### src/rtl/writeback_stage.sv
// EX/WB pipeline register and writeback stage: register-file write port, HI/LO
// multiply registers, GPIO output register, retired-instruction counter and forwarding selects.
module writeback_stage #(
  parameter int                DATA_W   = 32,
  parameter int                GPIO_W   = 32,
  parameter logic [GPIO_W-1:0] GPIO_RST = '0,
  parameter int                CNT_W    = 32
) (
  input  logic              clk,
  input  logic              rst,
  input  logic              valid_EX,
  input  logic              flush_EX,
  input  logic              regwrite_EX,
  input  logic [1:0]        regsel_EX,
  input  logic              enhilo_EX,
  input  logic              gpio_en_EX,
  input  logic [4:0]        writeaddr_EX,
  input  logic [4:0]        rs_EX,
  input  logic [4:0]        rt_EX,
  input  logic [DATA_W-1:0] alu_lo_EX,
  input  logic [DATA_W-1:0] alu_hi_EX,
  input  logic [DATA_W-1:0] gpio_data_EX,
  output logic              regwrite_WB,
  output logic [4:0]        writeaddr_WB,
  output logic [DATA_W-1:0] writedata_WB,
  output logic              fwd_a,
  output logic              fwd_b,
  output logic [DATA_W-1:0] hi_q,
  output logic [DATA_W-1:0] lo_q,
  output logic [GPIO_W-1:0] gpio_out,
  output logic [CNT_W-1:0]  instret
);

  logic live;
  assign live = valid_EX & ~flush_EX;

  // mfhi/mflo read the pre-edge HI/LO; a mult in the previous cycle has already landed.
  function automatic logic [DATA_W-1:0] wb_select(
    input logic [1:0]        sel,
    input logic [DATA_W-1:0] alu,
    input logic [DATA_W-1:0] hi,
    input logic [DATA_W-1:0] lo
  );
    logic [DATA_W-1:0] res;
    case (sel)
      2'd1:    res = hi;
      2'd2:    res = lo;
      default: res = alu;
    endcase
    return res;
  endfunction

  // EX -> WB boundary
  always_ff @(posedge clk or negedge rst) begin
    if (!rst) begin
      regwrite_WB  <= 1'b0;
      writeaddr_WB <= 5'd0;
      writedata_WB <= '0;
      hi_q         <= '0;
      lo_q         <= '0;
      gpio_out     <= GPIO_RST;
      instret      <= '0;
    end else begin
      // $0 is never written, which also keeps forwarding off for $0.
      regwrite_WB  <= live & regwrite_EX & (writeaddr_EX != 5'd0);
      writeaddr_WB <= writeaddr_EX;
      writedata_WB <= wb_select(regsel_EX, alu_lo_EX, hi_q, lo_q);
      if (live & enhilo_EX) begin
        hi_q <= alu_hi_EX;
        lo_q <= alu_lo_EX;
      end
      if (live & gpio_en_EX) gpio_out <= gpio_data_EX[GPIO_W-1:0];
      if (live) instret <= instret + CNT_W'(1);
    end
  end

  assign fwd_a = regwrite_WB & (writeaddr_WB == rs_EX);
  assign fwd_b = regwrite_WB & (writeaddr_WB == rt_EX);

endmodule

### config.mk
export PLATFORM = asap7
export DESIGN_NAME = writeback_stage
export DESIGN_NICKNAME = d
export VERILOG_FILES = /design/src/rtl/writeback_stage.sv
export SDC_FILE = /design/constraint.sdc
export NUM_CORES = 1
export LEC_CHECK = 0
export BUFFER_PORTS_ARGS = -buffer_cell BUFx2_ASAP7_75t_R
export CORE_ASPECT_RATIO = 2
export CORE_MARGIN = 1
export CORE_UTILIZATION = 57
export CORNER = TC
export CTS_BUF_LIST = BUFx8_ASAP7_75t_R BUFx16f_ASAP7_75t_R
export CTS_CLUSTER_DIAMETER = 8
export CTS_CLUSTER_SIZE = 16
export DETAILED_ROUTE_END_ITERATION = 7
export PLACE_DENSITY_LB_ADDON = 0.25
export SLEW_MARGIN = 10
export SYNTH_ARGS = -nofsm -noshare
export SYNTH_HDL_FRONTEND = slang
export SYNTH_SLANG_ARGS = --single-unit
### constraint.sdc
# times in ps, capacitances in fF
create_clock -name clk -period 740 [get_ports clk]
set_input_delay 148 -clock clk [delete_from_list [all_inputs] [get_ports clk]]
set_output_delay 148 -clock clk [all_outputs]
set_load 1 [all_outputs]
==> impl_metrics.env, run 1 <==
export IMPL_outcome="finished clean"
export IMPL_synth_distinct_cells=24
export IMPL_ioPinCount=288
export IMPL_clk_path_buf_depth=2
export IMPL_fp_coreArea_um2=207
export IMPL_antenna_left=0
export IMPL_cp_required_ps=592
export IMPL_r2r_cells=4
export IMPL_viasPerCell=6.11
export IMPL_rrSetupSlack_ps=424
export IMPL_drtIter0Drc=263
export IMPL_rows=75
export IMPL_die_width_um=12.3
export IMPL_clock_power_share_pct=37.6
export IMPL_critPathLaunchType="input port"
export IMPL_fin_crit_ps=425
export IMPL_hpwl_um=2040
export IMPL_total_leakage_power_uw=0.107
export IMPL_synth_warning_count=1
export IMPL_cts_resized=0
export IMPL_r2r_end="instret[20]"
export IMPL_grt_pass1_vias=8908
export IMPL_clk_pin_slew_ps=14
export IMPL_timing_final_max_slew_violations=0
export IMPL_hold_ws_ps=69.3
export IMPL_arrival_ps=277
export IMPL_crit_path_start="rs_EX[3]"
export IMPL_p_seq_share_pct=37.6
export IMPL_place_area_um2=150
export IMPL_root_buffer="BUFx8"
export IMPL_finalHoldViolations=0
export IMPL_cts_setup_buffers=0
export IMPL_grt_use_m3_pct=26.5
export IMPL_min_path_cells=2
export IMPL_timing_fmax_mhz=2350
export IMPL_critPathMaxFanout=2
export IMPL_synthesis_area_um2=121
export IMPL_grt_most_used_layer="M3"
export IMPL_pwr_density_cell_nw_per_um2=4860
export IMPL_hold_path_class="reg -> reg"
export IMPL_cts_tree="done"
export IMPL_utilization_pct=76.0
export IMPL_ir_drop_uv=2980
export IMPL_switchingPower_uw=227
export IMPL_worst_setup_path_type="in -> out"
export IMPL_final_cell_mix="BUFx2, INVx1, DFFASRHQNx1, TIEHIx1, AO21x1"
export IMPL_final_setup_viol_count=0
export IMPL_clock_sinks=166
export IMPL_grt_overflow_total=0
export IMPL_netlist_instances=875
export IMPL_vias=8981
export IMPL_wl_per_cell_um=1.85
export IMPL_worst_pin_slew_ps=256
export IMPL_pwr_share_comb_pct=24.9
export IMPL_die_y_um=22.6
export IMPL_grt_pass1_wl_um=4300
export IMPL_track_usage_pct=12.2
export IMPL_io_buffers=287
export IMPL_fin_area_um2=157
export IMPL_cts_hold_buf=0
export IMPL_drive_gt1_share_pct=39.8
export IMPL_worstSetupEndpoint="fwd_a"
export IMPL_clk_latency_ps=80
export IMPL_slew_headroom_pct=19.9
export IMPL_syn_to_final_growth_pct=30.2
export IMPL_fin_setup_tns_ps=0
export IMPL_p_int_uw=536
export IMPL_die_area_um2=277
export IMPL_final_common_cell="BUFx2"
export IMPL_cap_violations=0
export IMPL_fin_crit_sh_pct=57.5
export IMPL_finClkSkew_ps=7.88
export IMPL_reg2reg_from="instret[4]"
export IMPL_gp_routability_congestion=0.558
export IMPL_h_tree_depth=4
export IMPL_end_kind="output pin"
export IMPL_synth_seq_area_share_pct=52.2
export IMPL_synth_area_per_cell_um2=0.138
export IMPL_final_net_count=1426
export IMPL_grtUsagem2_pct=22.9
export IMPL_grt_max_degree=116
export IMPL_antennaDiodeCount=0
export IMPL_swShare_pct=29.8
export IMPL_dr_pass1_iters=4
export IMPL_grtUsagem4_pct=4.95
export IMPL_synth_seq_cells=166
export IMPL_wl_um=2720
export IMPL_placed_cells=1437
export IMPL_drc_errors=0
export IMPL_numCtsBuffers=17
export IMPL_rsz0062_at_grt="false"
export IMPL_start_util_pct=58.3
export IMPL_final_cells=1469
[power by group through the flow]
stage / Sequential, uW / Combinational, uW / Clock [uW]
floorplan: 287 / 118 / 0
global placement: 289 / 188 / 0
detailed placement: 290 / 190 / 0
CTS: 287 / 191 / 288
global route: 289 / 201 / 297
finish: 287 / 190 / 287
[cells in the mapped netlist]
master,count,area (um2)
XOR2x2,6,0.962
AOI22x1,1,0.146
XNOR2x2,24,3.85
OR4x1,11,1.12
OR3x1,20,1.75
DFFASRHQNx1,166,62.9
AND4x1,3,0.306
OR5x1,15,1.75
AOI21x1,1,0.117
BUFx3,2,0.175
OR2x2,9,0.787
NAND2x1,32,2.80
BUFx6f,1,0.146
BUFx2,42,3.06
TIEHIx1,1,0.0437
AND2x2,97,8.49
AND3x1,2,0.175
OA21x2,32,3.27
NOR2x1,36,3.15
XNOR2x1,7,1.22
OA211x2,34,3.97
OA222x2,1,0.175
AO21x1,129,11.3
INVx1,203,8.88
[layout make-up]
class	instances	area, um2
Clock buffer	20	5.83
Clock inverter	12	0.962
Fill cell	1096	49.7
Inverter	203	8.88
Multi-Input combinational cell	460	45.3
Sequential cell	166	62.9
Tap cell	150	4.37
Tie cell	166	7.26
Timing Repair Buffer	292	21.5
[state kept, by name, summed over array words and instances, names as in the netlist]
name and flops:
writeaddr_WB 5, gpio_out 32, lo_q 32, writedata_WB 32
instret 32, regwrite_WB 1, hi_q 32
[stage by stage]
stage	setup slack, ps	total power, uW
6_report	315	763
5_1_grt	306	787
4_1_cts	316	766
3_5_place_dp	316	480
3_3_place_gp	317	477
2_1_floorplan	356	404
[cell families after synthesis]
kind of cell / Yosys count / share of synthesized area [%]
buffers and inverters: 248 / 10.2
and+or+nand+nor: 225 / 16.9
other: 1 / 0.0363
AOI/OAI and AO/OA: 198 / 15.7
DFF: 166 / 52.2
xor gates and xnor gates: 37 / 5.01
[worst max-delay path, cell delays in order]
cell and delay [ps]:
BUFx2 17, INVx1 9, OA222x2 31, AND4x1 27, OA211x2 26, BUFx2 19
[how the worst min path moves through the flow]
stage,end,start
final,instret[31],instret[31]
after floorplan,instret[31],instret[31]
after global placement,instret[31],instret[31]
after CTS,writeaddr_WB[0],writeaddr_EX[0]
after global routing,writeaddr_WB[0],writeaddr_EX[0]
after detailed placement,instret[31],instret[31]
[metal layers]
metal / vias to the layer above / routed length [um]
M1: 3403 / -
M2: 4732 / 768
M3: 693 / 1420
M4: 153 / 369
M5: 0 / 164
M6: 0 / 0
M7: - / 0
Note: power is estimated with default switching activity, not from simulation.
==> run 2, diff against run 1 <==
--- a/config.mk
+++ b/config.mk
@@ -8,7 +8,7 @@
 export BUFFER_PORTS_ARGS = -buffer_cell BUFx2_ASAP7_75t_R
 export CORE_ASPECT_RATIO = 2
 export CORE_MARGIN = 1
-export CORE_UTILIZATION = 57
+export CORE_UTILIZATION = 53
 export CORNER = TC
 export CTS_BUF_LIST = BUFx8_ASAP7_75t_R BUFx16f_ASAP7_75t_R
 export CTS_CLUSTER_DIAMETER = 8
==> constraint.sdc (replaced) <==
# times in ps, capacitances in fF
create_clock -name clk -period 400 [get_ports clk]
set_input_delay 80 -clock clk [delete_from_list [all_inputs] [get_ports clk]]
set_output_delay 80 -clock clk [all_outputs]
set_load 1 [all_outputs]
==> impl_metrics.env, run 2 (synthesis gave the netlist of run 1 again) <==
export IMPL_cts_resized=0
export IMPL_rsz0062_at_grt="false"
export IMPL_numCtsBuffers=17
export IMPL_vias=9103
export IMPL_arrival_ps=276
export IMPL_wl_m3_um=1470
export IMPL_hold_path_class="in -> async"
export IMPL_drc_errors=0
export IMPL_finClkSkew_ps=8.62
export IMPL_root_buffer="BUFx8"
export IMPL_m2_length_um=835
export IMPL_cts_setup_buffers=0
export IMPL_die_width_um=12.7
export IMPL_worst_pin_slew_ps=182
export IMPL_start_util_pct=53.8
export IMPL_h_tree_depth=4
export IMPL_cap_violations=0
export IMPL_final_setup_viol_count=0
export IMPL_timing_final_max_slew_violations=0
export IMPL_wl_m4_um=315
export IMPL_cts_hold_buf=0
export IMPL_drive_gt1_share_pct=40.6
export IMPL_place_ws_ps=87.4
export IMPL_slew_headroom_pct=43.0
export IMPL_critPathLaunchType="flip-flop"
export IMPL_grt_overflow_total=0
export IMPL_timing_fmax_mhz=2810
export IMPL_clk_path_buf_depth=2
export IMPL_finalHoldViolations=0
export IMPL_fp_coreArea_um2=224
export IMPL_grt_max_degree=65
export IMPL_ir_drop_uv=5630
export IMPL_wl_per_cell_um=1.88
export IMPL_crit_path_start="writeaddr_WB[3]"
export IMPL_die_area_um2=295
export IMPL_setup_slack_ps=44.2
export IMPL_rows=78
export IMPL_wl_um=2800
export IMPL_grt_pass1_wl_um=4340
export IMPL_end_kind="output pin"
export IMPL_drtIter0Drc=228
export IMPL_rrSetupSlack_ps=89
export IMPL_dr_pass1_iters=4
export IMPL_ioPinCount=288
export IMPL_final_net_count=1441
export IMPL_clk_pin_slew_ps=15
export IMPL_outcome="finished clean"
export IMPL_total_leakage_power_uw=0.109
export IMPL_die_y_um=23.3
export IMPL_clock_sinks=166
export IMPL_hpwl_um=2180
export IMPL_fin_crit_sh_pct=89.0
export IMPL_r2r_cells=4
export IMPL_final_cell_mix="BUFx2, INVx1, DFFASRHQNx1, TIEHIx1, AO21x1"
export IMPL_pwr_density_cell_nw_per_um2=8880
export IMPL_reg2reg_from="instret[4]"
export IMPL_cp_required_ps=320
export IMPL_gp_routability_congestion=0.565
export IMPL_io_buffers=287
export IMPL_r2r_end="instret[20]"
export IMPL_cpPeakStageDelay_ps=68
export IMPL_antennaDiodeCount=0
export IMPL_cp_slowest_cell="DFFASRHQNx1"
export IMPL_fin_crit_ps=356
export IMPL_antenna_left=0
export IMPL_cts_tree="done"
export IMPL_viasPerCell=6.11
export IMPL_critPathMaxFanout=3
export IMPL_clk_latency_ps=81
export IMPL_track_usage_pct=11.6
export IMPL_final_common_cell="BUFx2"
export IMPL_worst_setup_path_type="reg -> out"
export IMPL_syn_to_final_growth_pct=32.0
export IMPL_cp_cell_sequence="INVx1 > OA222x2 > AND4x1 > OA211x2 > BUFx2"
export IMPL_fin_setup_tns_ps=0
export IMPL_grt_pass1_vias=8606
## run 2: changes by cell type in the layout (fill, tap and decap cells not counted), sizes merged
cell	previous run	this run
CKINVDC	0	1
BUF	312	325
INV	215	216
## run 2: cell type report
| cell class | instances | area [um2] |
|---|---|---|
| Clock inverter | 14 | 1.44 |
| Multi-Input combinational cell | 460 | 45.3 |
| Fill cell | 1160 | 65.0 |
| Clock buffer | 18 | 5.48 |
| Sequential cell | 166 | 62.9 |
| Timing Repair Buffer | 307 | 23.2 |
| Inverter | 203 | 8.88 |
| Tie cell | 166 | 7.26 |
| Tap cell | 156 | 4.55 |
## run 2: report_power, final
part | total (uW) | internal [uW] | switching [uW]
Sequential | 529 | 486 | 42.1
Clock | 527 | 307 | 220
Combinational | 357 | 188 | 168
## run 2: worst max path at each step
| stage | endpoint | slack (ps) | cells past startpoint |
|---|---|---|---|
| 5_1_grt | fwd_a | 35 | 5 |
| 4_1_cts | fwd_a | 44 | 5 |
| 6_report | fwd_a | 44 | 5 |
| 3_3_place_gp | instret[20] | 89 | 5 |
| 3_5_place_dp | instret[20] | 87 | 5 |
| 2_1_floorplan | instret[31] | 123 | 5 |
## run 2: layer usage
| layer | global-route usage (%) | part of all wire (%) | up-vias |
|---|---|---|---|
| M1 | - | - | 3431 |
| M2 | 21.9 | 30 | 4825 |
| M3 | 25.3 | 52 | 680 |
| M4 | 4.28 | 11 | 163 |
| M5 | 5.21 | 6.5 | 4 |
| M6 | 0 | 0.071 | 0 |
| M7 | 0 | 0 | - |
## run 2: worst max-delay path, delay by kind of cell, from the launching register on
family	cells	cell delay (ps)
AND/OR/NAND/NOR	1	28
buffers and inverters	2	37
AO/OA/AOI/OAI	2	62
flip-flops	1	68
## run 2: metrics by stage
step / cell area (um2) / total power [uW] / cells / util [%] / hold WS, ps
after floorplan: 128 / 748 / 1040 / - / 58.8
after global placement: 152 / 888 / 1453 / 67.8 / 66.3
after detailed placement: 152 / 893 / 1453 / 67.8 / 66.8
after CTS: 159 / 1420 / 1485 / 70.8 / 0.468
after global routing: 159 / 1460 / 1490 / 71.0 / 8.86
final: 159 / 1410 / 1490 / 71.0 / 11.0
==> run 3, diff against run 2 <==
--- a/config.mk
+++ b/config.mk
@@ -14,7 +14,8 @@
 export CTS_CLUSTER_DIAMETER = 8
 export CTS_CLUSTER_SIZE = 16
 export DETAILED_ROUTE_END_ITERATION = 7
-export PLACE_DENSITY_LB_ADDON = 0.25
+export PLACE_DENSITY = 0.91
+export SETUP_SLACK_MARGIN = 40.0
 export SLEW_MARGIN = 10
 export SYNTH_ARGS = -nofsm -noshare
 export SYNTH_HDL_FRONTEND = slang
==> impl_metrics.env, run 3 (synthesis gave the netlist of run 1 again) <==
export IMPL_die_width_um=12.7
export IMPL_critPathMaxFanout=3
export IMPL_viasPerCell=6.20
export IMPL_r2r_cells=4
export IMPL_rrSetupSlack_ps=87
export IMPL_final_setup_viol_count=0
export IMPL_vias=9199
export IMPL_root_buffer="BUFx8"
export IMPL_place_area_um2=151
export IMPL_antennaDiodeCount=0
export IMPL_hpwl_um=2130
export IMPL_gp_routability_congestion=0.561
export IMPL_track_usage_pct=11.3
export IMPL_drc_errors=0
export IMPL_reg2reg_from="instret[4]"
export IMPL_finalHoldViolations=0
export IMPL_critPathLaunchType="flip-flop"
export IMPL_start_util_pct=53.8
export IMPL_grt_pass1_wl_um=4290
export IMPL_die_area_um2=295
export IMPL_ioPinCount=288
export IMPL_final_common_cell="BUFx2"
export IMPL_outcome="finished clean"
export IMPL_hold_path_class="in -> reg"
export IMPL_final_net_count=1434
export IMPL_hold_end="writeaddr_WB[1]"
export IMPL_fp_coreArea_um2=224
export IMPL_fin_area_um2=159
export IMPL_timing_final_max_slew_violations=0
export IMPL_clk_pin_slew_ps=13
export IMPL_slew_headroom_pct=43.9
export IMPL_wl_per_cell_um=1.87
export IMPL_syn_to_final_growth_pct=31.8
export IMPL_pwr_density_cell_nw_per_um2=8910
export IMPL_antenna_left=0
export IMPL_drive_gt1_share_pct=40.3
export IMPL_cts_hold_buf=0
export IMPL_ir_drop_uv=6170
export IMPL_worst_pin_slew_ps=179
export IMPL_final_cell_mix="BUFx2, INVx1, DFFASRHQNx1, TIEHIx1, AO21x1"
export IMPL_drtIter0Drc=168
export IMPL_grt_max_degree=65
export IMPL_utilization_pct=70.9
export IMPL_hold_start="writeaddr_EX[1]"
export IMPL_grt_pass1_vias=8600
export IMPL_fin_setup_tns_ps=0
export IMPL_dr_pass1_iters=4
export IMPL_total_leakage_power_uw=0.109
export IMPL_cts_setup_buffers=0
export IMPL_end_kind="output pin"
export IMPL_setup_slack_ps=48.4
export IMPL_cap_violations=0
export IMPL_cp_required_ps=320
export IMPL_rows=78
export IMPL_arrival_ps=272
export IMPL_numCtsBuffers=17
export IMPL_rsz0062_at_grt="false"
export IMPL_timing_fmax_mhz=2840
export IMPL_fin_crit_sh_pct=87.9
export IMPL_min_path_cells=1
export IMPL_h_tree_depth=4
export IMPL_clk_latency_ps=80
export IMPL_finClkSkew_ps=7.13
export IMPL_grt_overflow_total=0
export IMPL_cts_resized=0
export IMPL_clk_path_buf_depth=2
export IMPL_cts_tree="done"
export IMPL_worst_setup_path_type="reg -> out"
export IMPL_io_buffers=287
export IMPL_wl_um=2770
export IMPL_fin_crit_ps=352
export IMPL_die_y_um=23.3
export IMPL_clock_sinks=166
export IMPL_r2r_end="instret[20]"
export IMPL_place_ws_ps=87.6
run 3: cell count changes in the layout (fill, tap and decap cells not counted), sizes merged:
cell	delta
CKINVDC	+2
INV	-1
BUF	-8
run 3: layer usage:
metal	up-vias	routed length [um]	global-route usage (%)
M7	-	0	0
M4	179	300	3.49
M6	0	0	0
M5	0	195	5.47
M2	4883	807	21.7
M3	719	1470	24.8
M1	3418	-	-
run 3: worst max path at each step:
stage                               start     endpoint  slack [ps]  depth (start not counted)
final                     writeaddr_WB[3]        fwd_a          48                          5
after global routing      writeaddr_WB[3]        fwd_a          40                          5
after CTS                 writeaddr_WB[0]        fwd_b          44                          4
after detailed placement         valid_EX  instret[20]          88                          5
after global placement           valid_EX  instret[20]          88                          5
after floorplan               instret[10]  instret[31]         123                          5
run 3: area by class of cell:
cell class / count / area [um2]
clock buffers: 17 / 5.31
clock inverters: 15 / 2.10
fillers: 985 / 65.1
inverters: 203 / 8.88
multi-input cells: 460 / 45.3
flip-flops and latches: 166 / 62.9
well taps: 156 / 4.55
tie cells: 166 / 7.26
repair buffers: 300 / 22.6
run 3: report_power, final:
group,switching [uW],internal (uW)
logic,167,187
clock network,229,303
registers,42.8,486
total,439,977
run 3: per-stage QoR:
step                instances  power, uW  hold slack (ps)
detailed placement       1450        891             68.2
floorplan                1040        748             58.8
finish                   1483       1420             3.90
global route             1483       1460           0.0201
global placement         1450        884             67.9
CTS                      1482       1420            0.913
run 3: critical path, cell delays in order (launching register included):
cell         delay (ps)
DFFASRHQNx1          67
INVx1                18
OA222x2              35
AND4x1               27
OA211x2              26
BUFx2                19
